===== config.mk =====
export PLATFORM = asap7
export DESIGN_NAME = lwc_post_processor
export DESIGN_NICKNAME = d
export VERILOG_FILES = /design/src/rtl/lwc_post_processor.sv
export SDC_FILE = /design/constraint.sdc
export NUM_CORES = 1
export LEC_CHECK = 0
export BUFFER_PORTS_ARGS = -buffer_cell BUFx2_ASAP7_75t_R
export CAP_MARGIN = 30
export CORE_UTILIZATION = 51
export CORNER = BC
export DETAILED_ROUTE_END_ITERATION = 8
export PLACE_DENSITY = 0.8
export SLEW_MARGIN = 20
export SYNTH_ARGS = -nofsm -noshare
export SYNTH_HDL_FRONTEND = slang
export SYNTH_SLANG_ARGS = --single-unit
export TNS_END_PERCENT = 100

===== constraint.sdc =====
# times in ps, capacitances in fF
create_clock -name clk -period 240 [get_ports clk]
set_clock_uncertainty 10 [all_clocks]
set_input_delay 36 -clock clk [delete_from_list [all_inputs] [get_ports clk]]
set_output_delay 36 -clock clk [all_outputs]
set_load 5 [all_outputs]

===== src/rtl/lwc_post_processor.sv =====
// Output stage of the SpoC-64 LWC datapath: wraps CryptoCore bdo/tag/verdict
// results into the LWC API do_data stream (header, masked data, tag, status).
module lwc_post_processor #(
    parameter int unsigned TAG_WORDS      = 4,
    parameter logic [31:0] STATUS_SUCCESS = 32'hE000_0000,
    parameter logic [31:0] STATUS_FAILURE = 32'hF000_0000
) (
    input  logic        clk,
    input  logic        rst,
    input  logic        op_valid,
    output logic        op_ready,
    input  logic        op_decrypt,
    input  logic [15:0] op_len,
    input  logic [31:0] bdo,
    input  logic        bdo_valid,
    output logic        bdo_ready,
    input  logic        msg_auth,
    input  logic        msg_auth_valid,
    output logic        msg_auth_ready,
    output logic [31:0] do_data,
    output logic        do_valid,
    input  logic        do_ready,
    output logic        do_last
);

    typedef enum logic [2:0] {
        S_IDLE, S_HDR, S_DATA, S_TAG_HDR, S_TAG, S_AUTH, S_STATUS
    } state_t;

    state_t      state_q, state_d;
    logic        decrypt_q, decrypt_d;
    logic [15:0] len_q, len_d;
    logic [15:0] rem_q, rem_d;
    logic [7:0]  cnt_q, cnt_d;
    logic        verdict_q, verdict_d;
    logic [31:0] do_data_q, do_data_d;
    logic        do_valid_q, do_valid_d;
    logic        do_last_q, do_last_d;

    logic        can_load;
    logic        bdo_fire;
    logic [31:0] data_mask;
    logic [15:0] rem_step;

    always_ff @(posedge clk or negedge rst) begin
        if (!rst) begin
            state_q    <= S_IDLE;
            decrypt_q  <= 1'b0;
            len_q      <= '0;
            rem_q      <= '0;
            cnt_q      <= '0;
            verdict_q  <= 1'b0;
            do_data_q  <= '0;
            do_valid_q <= 1'b0;
            do_last_q  <= 1'b0;
        end else begin
            state_q    <= state_d;
            decrypt_q  <= decrypt_d;
            len_q      <= len_d;
            rem_q      <= rem_d;
            cnt_q      <= cnt_d;
            verdict_q  <= verdict_d;
            do_data_q  <= do_data_d;
            do_valid_q <= do_valid_d;
            do_last_q  <= do_last_d;
        end
    end

    // Tail handling: only the first rem bytes of the final word are kept.
    always_comb begin
        case (rem_q)
            16'd1:   data_mask = 32'hFF00_0000;
            16'd2:   data_mask = 32'hFFFF_0000;
            16'd3:   data_mask = 32'hFFFF_FF00;
            default: data_mask = '1;
        endcase
        rem_step = (rem_q < 16'd4) ? rem_q : 16'd4;
    end

    always_comb begin
        state_d    = state_q;
        decrypt_d  = decrypt_q;
        len_d      = len_q;
        rem_d      = rem_q;
        cnt_d      = cnt_q;
        verdict_d  = verdict_q;
        do_data_d  = do_data_q;
        do_valid_d = do_valid_q && !do_ready;
        do_last_d  = do_last_q && do_valid_d;

        case (state_q)
            S_IDLE: begin
                if (op_valid) begin
                    decrypt_d = op_decrypt;
                    len_d     = op_len;
                    rem_d     = op_len;
                    state_d   = S_HDR;
                end
            end
            S_HDR: begin
                if (can_load) begin
                    do_data_d  = decrypt_q ? {8'h43, 8'h00, len_q} : {8'h52, 8'h00, len_q};
                    do_valid_d = 1'b1;
                    do_last_d  = 1'b0;
                    if (len_q == 16'd0)
                        state_d = decrypt_q ? S_AUTH : S_TAG_HDR;
                    else
                        state_d = S_DATA;
                end
            end
            S_DATA: begin
                if (bdo_fire) begin
                    do_data_d  = bdo & data_mask;
                    do_valid_d = 1'b1;
                    do_last_d  = 1'b0;
                    rem_d      = rem_q - rem_step;
                    if (rem_q == rem_step)
                        state_d = decrypt_q ? S_AUTH : S_TAG_HDR;
                end
            end
            S_TAG_HDR: begin
                if (can_load) begin
                    do_data_d  = {8'h83, 8'h00, 16'(TAG_WORDS * 4)};
                    do_valid_d = 1'b1;
                    do_last_d  = 1'b0;
                    cnt_d      = '0;
                    state_d    = S_TAG;
                end
            end
            S_TAG: begin
                if (bdo_fire) begin
                    do_data_d  = bdo;
                    do_valid_d = 1'b1;
                    do_last_d  = 1'b0;
                    cnt_d      = cnt_q + 8'd1;
                    if (cnt_q == 8'(TAG_WORDS - 1)) begin
                        verdict_d = 1'b1;
                        state_d   = S_STATUS;
                    end
                end
            end
            S_AUTH: begin
                if (msg_auth_valid) begin
                    verdict_d = msg_auth;
                    state_d   = S_STATUS;
                end
            end
            S_STATUS: begin
                if (can_load) begin
                    do_data_d  = verdict_q ? STATUS_SUCCESS : STATUS_FAILURE;
                    do_valid_d = 1'b1;
                    do_last_d  = 1'b1;
                    state_d    = S_IDLE;
                end
            end
            default: state_d = S_IDLE;
        endcase
    end

    always_comb begin
        can_load       = !do_valid_q || do_ready;
        op_ready       = (state_q == S_IDLE);
        bdo_ready      = ((state_q == S_DATA) || (state_q == S_TAG)) && can_load;
        msg_auth_ready = (state_q == S_AUTH);
        bdo_fire       = bdo_valid && bdo_ready;
    end

    assign do_data  = do_data_q;
    assign do_valid = do_valid_q;
    assign do_last  = do_last_q;

endmodule


==> summary.txt, run 1 <==
Max rail drop VDD = 11.1 mV
library cells used by synthesis = 41
Worst-path clk slew = 18 ps
unrepaired setup endpoints after global routing = true
Hold Violations, Final = 0
global-route wire length before repair = 2.46 mm
slew margin rel. = 56.9%
Tot Pwr = 3.63 mW
Worst Hold Class = in -> async
kind of critical path = reg -> reg
CP startpoint = state_q[2]
Tightest Pin Transition = 138 ps
Crit path top cell by count = BUFx3
GRT Util Overall = 10.7%
peak per-stage delay on the critical path = 54 ps
residual overflow from global routing = 0
Clock Latency Late Sink = 48 ps
crit path capture = do_data[24]
Reg2Reg Depth = 8
Antenna Cells = 0
starting DRC count in detailed routing = 152
Post-Syn Area = 67.0 sq um
CP Buf/Inv Count = 2
CP max-delay cell = DFFASRHQNx1
ys flop type = DFFASRHQNx1
Worst Hold Slack = 2.73 ps
Pins Over Slew Limit = 0
Setup WS post-layout = -0.795 ps
Synth Warn # = 1
Critical Path, Cell by Cell = BUFx3, NOR2x1, AO21x2, OR3x1, OA211x2, BUFx3, NAND2x1, OA21x2
R2R Path End = do_data[24]
Die Y = 13.5 um
Setup crit start kind = flip-flop
share of cells above drive strength 1 = 41.6%
width of the die = 13.5 um
status = complete, but fails checks
max_cap viols = 0
min Tclk post-route = 241 ps
Via density = 6.94
Fmax = 4150 MHz
clk sink count = 79
DP HPWL = 1.13 mm
vias = 5620
Syn Inst Count = 472
Power Density = 41400 nW/um^2
Async SR Flop Fraction = 100%
Worst Setup End Kind = flip-flop
htree depth = 3
sequential fraction of the synthesis area = 44.7%
vias in the first global route = 5175
Starting Density = 51.8%
final period utilization = 100%
FILL cells = 624
Final GP Congestion = 0.591
CP required = 265 ps
peak fanout along the critical path = 5
routed wire length = 1.57 mm
CTS max path bufs = 2
FF-to-FF Start = state_q[2]
boundary pin count = 93
Avg Inst Size Synth = 0.142 sq um
Pre-Repair DR Iteration Count = 4
delay-heaviest family, CP = compound AO/OA/AOI/OAI gates
count of endpoints failing setup in the final report = 2
Port Buffers = 92
Die ar. = 181 sq um
clk root buf = BUFx4
DR DRC count = 0
DP Cell Count = 732
core area = 129 sq um
post-route ant nets = 0
failing checks = negative setup slack
register bit total from synthesis = 79
Worst EP arrival = 266 ps
critical path depth = 8
Placement Rows = 42
synthesis-to-finish area growth = 30.9%
Routed WL per cell = 1.93 um
post-route insts no fill = 810
P_leak = 42.9 nW
CTS buffer count = 9
CTS tree = done
largest net degree at the start of global routing = 66
nets = 777
reg-to-reg setup timing slack = -0.8 ps
[registers in the layout, indices dropped and copies added, names as in the netlist]
name       count
state_q        3
decrypt_q      1
do_valid       1
do_data       32
do_last        1
verdict_q      1
len_q         16
cnt_q          8
rem_q         16
[layout make-up]
cell class / count / area, sq um / area share (%)
Multi-Input combinational cell: 292 / 31.5 / 35.9
Inverter: 69 / 3.02 / 3.44
Clock inverter: 3 / 0.277 / 0.316
Sequential cell: 79 / 29.9 / 34.2
Tie cell: 79 / 3.46 / 3.94
Timing Repair Buffer: 191 / 15.3 / 17.5
Clock buffer: 13 / 1.68 / 1.91
Tap cell: 84 / 2.45 / 2.79
[worst min-delay path, cell delays in order]
cell,delay [ps]
BUFx2,10
BUFx2,13
BUFx6f,24
[worst min-delay path by stage]
stage | endpoint | slack [ps] | cells after the start
5_1_grt | len_q[13] | 0.5 | 3
3_3_place_gp | do_data[5] | 28 | 1
6_report | do_data[2] | 3 | 3
4_1_cts | do_last | 0.4 | 3
3_5_place_dp | do_data[3] | 29 | 1
2_1_floorplan | cnt_q[0] | 9 | 0
[metal layers]
| layer | vias to the layer above | track usage (%) | share of wire [%] | wire length (um) |
|---|---|---|---|---|
| M1 | 2069 | - | - | - |
| M4 | 68 | 2.75 | 13 | 199 |
| M3 | 462 | 21.6 | 51 | 793 |
| M2 | 3021 | 24.3 | 33 | 513 |
| M6 | 0 | 0 | 0 | 0 |
| M5 | 0 | 3.78 | 3.8 | 60 |
| M7 | - | 0 | 0 | 0 |
[per-stage QoR]
stage | area, sq um | utilization, % | setup TNS [ps] | setup slack, ps
3_5_place_dp | 80.5 | 62.3 | 0 | 7.89
5_1_grt | 87.6 | 67.8 | -20.4 | -5.75
3_3_place_gp | 80.5 | 62.3 | 0 | 10.4
2_1_floorplan | 70.4 | - | 0 | 0.233
4_1_cts | 87.0 | 67.3 | -0.308 | -0.308
6_report | 87.6 | 67.8 | -1.21 | -0.795
[power by group]
| group | leakage [nW] | switching (mW) | total, mW | internal, mW |
|---|---|---|---|---|
| registers | 9.12 | 0.190 | 1.01 | 0.818 |
| logic | 32.2 | 1.18 | 2.26 | 1.08 |
| clock network | 1.58 | 0.181 | 0.363 | 0.182 |
| total | 42.9 | 1.55 | 3.63 | 2.08 |
[kinds of logic (layout without fill, tap and decap cells)]
kind of cell / Yosys count / in the layout / synth area share [%]
other cells: 1 / 79 / 0.0653
fa+ha+maj: 1 / 1 / 0.196
xor+xnor: 4 / 4 / 0.958
compound gates: 155 / 155 / 26.9
flops: 79 / 79 / 44.7
buf+inv: 100 / 276 / 8.45
simple gates: 132 / 132 / 18.7
[synth_stat cells, types with 3 or more instances]
| cell | instances | area share, % |
|---|---|---|
| DFFASRHQNx1 | 79 | 45 |
| INVx1 | 69 | 4.5 |
| AO21x1 | 42 | 5.5 |
| OA21x2 | 33 | 5.0 |
| NAND2x1 | 27 | 3.5 |
| BUFx2 | 23 | 2.5 |
| NOR2x1 | 22 | 2.9 |
| AOI22x1 | 19 | 4.1 |
| AND2x2 | 16 | 2.1 |
| AND3x1 | 15 | 2.0 |
| AO32x1 | 12 | 2.1 |
| OR2x2 | 11 | 1.4 |
| AND4x1 | 10 | 1.5 |
| AO22x2 | 10 | 2.2 |
| OAI21x1 | 9 | 1.6 |
| OR3x1 | 9 | 1.2 |
| AND4x2 | 8 | 1.4 |
| AO221x1 | 7 | 1.5 |
| AO22x1 | 6 | 1.2 |
| AOI21x1 | 6 | 1.0 |
| XOR2x2 | 4 | 0.96 |
| AND5x1 | 3 | 0.52 |
| BUFx4f | 3 | 0.52 |
| BUFx6f | 3 | 0.65 |
| NOR3x1 | 3 | 0.72 |
| OR5x1 | 3 | 0.52 |
[timing repair]
action                                  CTS  global route
resized for setup                         9             8
endpoints found under the setup margin    2            26
hold buffers                             50             3
pin swaps                                 3             5
endpoints found under the hold margin    59             3
setup buffers                             7             2
cloned                                    0             1
[cell usage in the layout, fill, tap and decap left out, types with 8 or more instances in the layout]
| cell type | synthesis | routed |
|---|---|---|
| BUFx2 | 23 | 144 |
| DFFASRHQNx1 | 79 | 79 |
| TIEHIx1 | 1 | 79 |
| INVx1 | 69 | 69 |
| AO21x1 | 42 | 41 |
| BUFx3 | 2 | 34 |
| OA21x2 | 33 | 33 |
| NAND2x1 | 27 | 27 |
| NOR2x1 | 22 | 22 |
| AOI22x1 | 19 | 19 |
| AND2x2 | 16 | 14 |
| AND3x1 | 15 | 14 |
| AO32x1 | 12 | 12 |
| BUFx6f | 3 | 12 |
| OR2x2 | 11 | 11 |
| AND4x1 | 10 | 10 |
| AO22x2 | 10 | 10 |
| OAI21x1 | 9 | 9 |
| BUFx4 | 0 | 9 |
| OR3x1 | 9 | 8 |
| AND4x2 | 8 | 8 |
Note: power is estimated with default switching activity, not from simulation.
==> inputs of run 2 (changes only) <==
--- a/config.mk
+++ b/config.mk
@@ -5,9 +5,10 @@
 export SDC_FILE = /design/constraint.sdc
 export NUM_CORES = 1
 export LEC_CHECK = 0
+export ABC_AREA = 1
 export BUFFER_PORTS_ARGS = -buffer_cell BUFx2_ASAP7_75t_R
 export CAP_MARGIN = 30
-export CORE_UTILIZATION = 51
+export CORE_UTILIZATION = 52
 export CORNER = BC
 export DETAILED_ROUTE_END_ITERATION = 8
 export PLACE_DENSITY = 0.8
==> summary.txt, run 2 <==
Async SR Flop Fraction = 100% (unchanged)
most frequent cells in the layout = BUFx2, INVx1, DFFASRHQNx1, TIEHIx1, NAND2x1
Post-Syn Area = 76.5 sq um (+14%)
DR DRC count = 0 (unchanged)
largest net degree at the start of global routing = 46 (-30%)
vias in the first global route = 5480 (+5.9%)
Logic pwr share = 66.5% (+4.3 points)
Int Pwr = 1.98 mW (-4.8%)
synthesis-to-finish area growth = 28.6%
top post-synthesis cells by area = DFFASRHQNx1, NOR2x1, NAND2x1, OAI21x1, AOI21x1
Syn Inst Count = 581 (+23%)
Fmax = 4170 MHz (+0.38%)
residual overflow from global routing = 0 (unchanged)
ys flop type = DFFASRHQNx1
CP required = 264 ps (about the same)
Worst EP arrival = 264 ps (-2 ps)
CTS tree = done
routed wire length = 1.61 mm (+2.5%)
Reg2Reg Depth = 9 (+1)
Antenna Cells = 0 (unchanged)
Place WS = -0.888 ps (-8.78 ps)
Sequential Power Share = 25.2% (-2.6 points)
Avg Inst Size Synth = 0.132 sq um (-7.2%)
Yosys top cell area share = 39.2% (-5.6 points)
most frequent cell after synthesis = INVx1
Pre-Repair DR Iteration Count = 3 (-1)
Routed WL per cell = 1.72 um (-11%)
library cells used by synthesis = 32 (-22%)
final period utilization = 100% (-0.38 points)
Worst-path clk slew = 16 ps (-3 ps)
cell accounting for the most synthesized area = DFFASRHQNx1
clk sink count = 79 (unchanged)
Hold Path Stages = 4
P_leak = 48.8 nW (+14%)
count of endpoints failing setup in the final report = 0 (-2)
Die ar. = 200 sq um (+10%)
register bit total from synthesis = 79 (unchanged)
sequential fraction of the synthesis area = 39.2% (-5.6 points)
slew margin rel. = 72.6% (+16 points)
htree depth = 3 (unchanged)
core area = 144 sq um (+11%)
synth cell count leaders = INVx1, DFFASRHQNx1, NOR2x1
Synth Warn # = 1 (unchanged)
DP HPWL = 1.22 mm (+7.8%)
Pins Over Slew Limit = 0 (unchanged)
GRT Util Overall = 10.1% (-0.56 points)
width of the die = 14.1 um (+5.0%)
post-route ant nets = 0 (unchanged)
Final GP Congestion = 0.592 (+0.25%)
Die Y = 14.1 um (+5.0%)
kind of critical path = reg -> reg
Setup crit start kind = flip-flop
Sw Ratio = 49.2% (+6.4 points)
clk root buf = BUFx4
status = finished clean
Tightest Pin Transition = 87.8 ps (-50.1 ps)
nets = 898 (+16%)
commonest non-fill, non-tap cell in the layout = BUFx2
Hold Violations, Final = 0 (unchanged)
share of cells above drive strength 1 = 31.4% (-10 points)
max_cap viols = 0 (unchanged)
CTS buffer count = 9 (unchanged)
Setup WS post-layout = 0.106 ps (+0.901 ps)
Power Density = 39600 nW/um^2 (-4.4%)
Placement Rows = 44 (+4.8%)
clock power share = 8.4% (-1.6 points)
Port Buffers = 92 (unchanged)
peak fanout along the critical path = 9 (+4)
Clock Latency Late Sink = 47 ps (about the same)
Worst Hold Class = in -> reg
boundary pin count = 93 (unchanged)
Worst Setup End Kind = flip-flop
starting DRC count in detailed routing = 137 (-9.9%)
Worst Hold Slack = 2.62 ps (-0.112 ps)
min Tclk post-route = 240 ps (-0.901 ps)
max reg flops = 32 (unchanged)
Via density = 6.36 (-8.4%)
P_sw = 1.92 mW (+23%)
vias = 5923 (+5.4%)
unrepaired setup endpoints after global routing = true
global-route wire length before repair = 2.59 mm (+5.1%)
Max rail drop VDD = 12.3 mV (+11%)
Starting Density = 53.2% (+1.4 points)
CTS max path bufs = 2 (unchanged)
run 2: cell types whose count changed after synthesis, sizes merged, moves of 12 or more:
cell   before  now
AOI21       6   39
AO32       12    0
AO22       16    0
NAND2      27   74
OA21       33    8
NOR2       22   81
OAI21       9   52
INV        69   97
AOI22      19    1
run 2: path summary, 6_finish.rpt:
kind                       slack (ps)  startpoint           to
setup / recovery                  0.1  state_q[1]     rem_q[8]
hold / removal                      3      bdo[8]   do_data[8]
setup reg to reg                  0.1  state_q[1]     rem_q[8]
hold reg to reg                    29   rem_q[15]    rem_q[15]
max in group asynchronous         172         rst    verdict_q
min in group asynchronous          12         rst  do_data[15]
run 2: what timing repair did:
item,CTS,global route
hold endpoints to repair,82,9
gates cloned,0,2
resized for setup,9,23
setup buffers,7,17
endpoints found under the setup margin,23,43
pin swaps,4,7
hold buffers,42,8
run 2: metal layers:
metal / routed length (um) / GRT usage (%)
M7: 0 / 0
M6: 0 / 0
M5: 59 / 3.72
M4: 173 / 2.41
M3: 802 / 20.6
M2: 570 / 22.8
run 2: area by class of cell:
type | count | area (sq um)
Fill cell | 712 | 45.4
Multi-Input combinational cell | 382 | 40.4
Sequential cell | 79 | 29.9
Timing Repair Buffer | 194 | 15.8
Inverter | 97 | 4.51
Tie cell | 79 | 3.46
Tap cell | 88 | 2.57
Clock buffer | 13 | 1.63
run 2: cell families after synthesis:
family	synth area share [%]
other cells	0.0572
buf+inv	8.96
flops	39.2
simple gates	27.1
compound gates	24.1
xor+xnor	0.629
run 2: worst max-delay path, stage by stage, from the launching register on:
cell,delay (ps)
DFFASRHQNx1,48
BUFx3,20
BUFx3,15
NOR2x2,15
NAND2x1,25
INVx4,20
AOI21x1,20
BUFx3,23
AO21x1,18
NAND2x1,10
run 2: power by group through the flow:
stage	registers (mW)	clock network [mW]	logic, mW
2_1_floorplan	0.974	0	2.03
3_3_place_gp	0.990	0	2.28
3_5_place_dp	0.995	0	2.31
4_1_cts	0.979	0.330	2.38
5_1_grt	0.993	0.347	2.70
6_report	0.980	0.327	2.59
run 2: per-stage QoR:
stage          cells  utilization, %  area, sq um  setup TNS (ps)  power, mW
6_report         932            68.4         98.3               0       3.89
5_1_grt          932            68.4         98.3           -38.4       4.04
4_1_cts          905            66.1         95.0          -0.578       3.69
3_5_place_dp     844            62.3         89.5           -2.67       3.31
3_3_place_gp     844            62.3         89.5               0       3.27
2_1_floorplan    659               -         79.9               0       3.00
==> inputs of run 3 (changes only) <==
--- a/config.mk
+++ b/config.mk
@@ -12,6 +12,7 @@
 export CORNER = BC
 export DETAILED_ROUTE_END_ITERATION = 8
 export PLACE_DENSITY = 0.8
+export SETUP_SLACK_MARGIN = 30.0
 export SLEW_MARGIN = 20
 export SYNTH_ARGS = -nofsm -noshare
 export SYNTH_HDL_FRONTEND = slang
==> summary.txt, run 3 (synthesized netlist as in run 2, its figures left out) <==
Critical Path, Cell by Cell = BUFx6f, OAI21x1, NOR2x2, AND2x4, BUFx3, NAND2x2, OAI21x1, BUFx6f, AO21x1, NAND2x1
Tightest Pin Transition = 116 ps (+27.9 ps)
CTS max path bufs = 2 (unchanged)
Via density = 6.50 (+2.3%)
Design Area, Final = 107 sq um (+9.0%)
peak per-stage delay on the critical path = 57 ps (+9 ps)
FF-to-FF Start = state_q[1]
Die Y = 14.1 um (unchanged)
Pins Over Slew Limit = 0 (unchanged)
vias = 6418 (+8.4%)
vias in the first global route = 6006 (+9.6%)
R2R Path End = rem_q[6]
peak fanout along the critical path = 8 (-1)
Fmax = 4200 MHz (+0.82%)
unrepaired setup endpoints after global routing = true
Int Pwr = 2.28 mW (+15%)
CTS tree = done
Starting Density = 53.2% (unchanged)
count of endpoints failing setup in the final report = 0 (unchanged)
max reg flops = 32 (unchanged)
min Tclk post-route = 238 ps (-1.95 ps)
nets = 950 (+5.8%)
DR DRC count = 0 (unchanged)
Worst Hold Class = in -> reg
Die ar. = 200 sq um (unchanged)
Clock Latency Late Sink = 50 ps (+3 ps)
Hold Path Stages = 4 (unchanged)
kind of critical path = reg -> reg
DP HPWL = 1.29 mm (+6.0%)
width of the die = 14.1 um (unchanged)
Routed WL per cell = 1.89 um (+9.6%)
Sw Ratio = 49.1% (-0.12 points)
CP max-delay cell = DFFASRHQNx1
clk sink count = 79 (unchanged)
largest net degree at the start of global routing = 31 (-33%)
clock power share = 7.9% (-0.5 points)
Final GP Congestion = 0.601 (+1.5%)
post-route insts no fill = 987 (+5.9%)
Worst EP arrival = 264 ps (about the same)
Sequential Power Share = 22.2% (-3.0 points)
residual overflow from global routing = 0 (unchanged)
clk root buf = BUFx4
DP Cell Count = 848 (+0.47%)
commonest non-fill, non-tap cell in the layout = BUFx2
routed wire length = 1.86 mm (+16%)
CP required = 266 ps (+3 ps)
boundary pin count = 93 (unchanged)
Logic pwr share = 70.0% (+3.5 points)
Hold Violations, Final = 0 (unchanged)
Setup TNS = 0 ps (unchanged)
max_cap viols = 0 (unchanged)
Worst-path clk slew = 19 ps (+3 ps)
Pre-Repair DR Iteration Count = 3 (unchanged)
final period utilization = 99.1% (-0.81 points)
Placement Rows = 44 (unchanged)
Setup crit start kind = flip-flop
most frequent cells in the layout = BUFx2, INVx1, DFFASRHQNx1, TIEHIx1, BUFx3
P_leak = 57.8 nW (+18%)
Port Buffers = 92 (unchanged)
starting DRC count in detailed routing = 125 (-8.8%)
status = finished clean
Placed Area = 91.4 sq um (+2.2%)
Worst Setup End Kind = flip-flop
global-route wire length before repair = 2.89 mm (+12%)
slew margin rel. = 63.8% (-8.7 points)
post-route ant nets = 0 (unchanged)
core area = 144 sq um (unchanged)
Power Density = 41800 nW/um^2 (+5.6%)
GRT Util Overall = 11.5% (+1.3 points)
Reg2Reg Depth = 10 (+1)
HP Start = op_len[15]
worst hold endpoint = rem_q[15]
htree depth = 3 (unchanged)
CP Buf/Inv Count = 3 (-1)
synthesis-to-finish area growth = 40.2%
FILL cells = 617 (-13%)
delay-heaviest family, CP = flip-flops
share of cells above drive strength 1 = 41.2% (+9.8 points)
reg-to-reg setup timing slack = 2 ps (+2 ps)
Antenna Cells = 0 (unchanged)
Max rail drop VDD = 11.5 mV (-6.5%)
CTS buffer count = 9 (unchanged)
P_sw = 2.20 mW (+15%)
run 3: final cells by class:
cell class / instances / area (sq um) / area share [%]
clock inverter: 3 / 0.277 / 0.258
sequential: 79 / 29.9 / 27.9
clock buffer: 13 / 1.57 / 1.47
multi-input combinational: 383 / 43.3 / 40.4
inverter: 97 / 4.58 / 4.27
tap: 88 / 2.57 / 2.39
tie: 79 / 3.46 / 3.22
timing repair inverter: 2 / 0.204 / 0.190
timing repair buffer: 243 / 21.3 / 19.9
run 3: worst min-delay path, delay by kind of cell:
kind | cells | cell delay, ps
buffers and inverters | 2 | 18
and+or+nand+nor | 1 | 14
AOI/OAI and AO/OA | 1 | 5
run 3: timing repair:
| action | 4_1_cts | 5_1_grt |
|---|---|---|
| hold endpoints to repair | 70 | 9 |
| hold buffers | 50 | 9 |
| setup buffers | 43 | 14 |
| resized for setup | 56 | 32 |
| gates cloned | 7 | 0 |
| pin swaps | 9 | 23 |
| setup endpoints to repair | 63 | 63 |
run 3: worst max-delay path by stage:
stage,slack [ps],from,end,cells after the start
floorplan,10,rem_q[13],do_data[10],8
global placement,-0.3,state_q[1],do_data[7],9
detailed placement,-9,state_q[1],do_data[7],9
CTS,4,state_q[1],bdo_ready,5
global route,-5,state_q[2],do_data[3],11
finish,2,state_q[1],rem_q[6],10
run 3: through the flow:
stage	util (%)	hold WS [ps]	power (mW)	setup WS [ps]
after floorplan	-	9.10	3.10	9.84
after global placement	63.6	28.6	3.41	-0.271
after detailed placement	63.6	28.8	3.45	-9.29
after CTS	72.1	0.0726	4.26	3.74
after global routing	74.6	0.301	4.63	-4.52
final	74.6	0.791	4.48	2.06
run 3: power groups by stage:
stage,Clock (mW),Combinational (mW),Sequential [mW]
2_1_floorplan,0,2.13,0.977
5_1_grt,0.367,3.25,1.01
4_1_cts,0.354,2.93,0.983
3_3_place_gp,0,2.41,0.996
6_report,0.352,3.14,0.995
3_5_place_dp,0,2.45,1.00
run 3: layer usage:
layer	global-route usage [%]	vias up	part of all wire (%)	wire (um)
M1	-	2413	-	-
M2	24.3	3468	32	588
M3	24.5	447	53	983
M4	2.89	90	11	203
M5	4.10	0	4.7	88
M6	0	0	0	0
M7	0	-	0	0
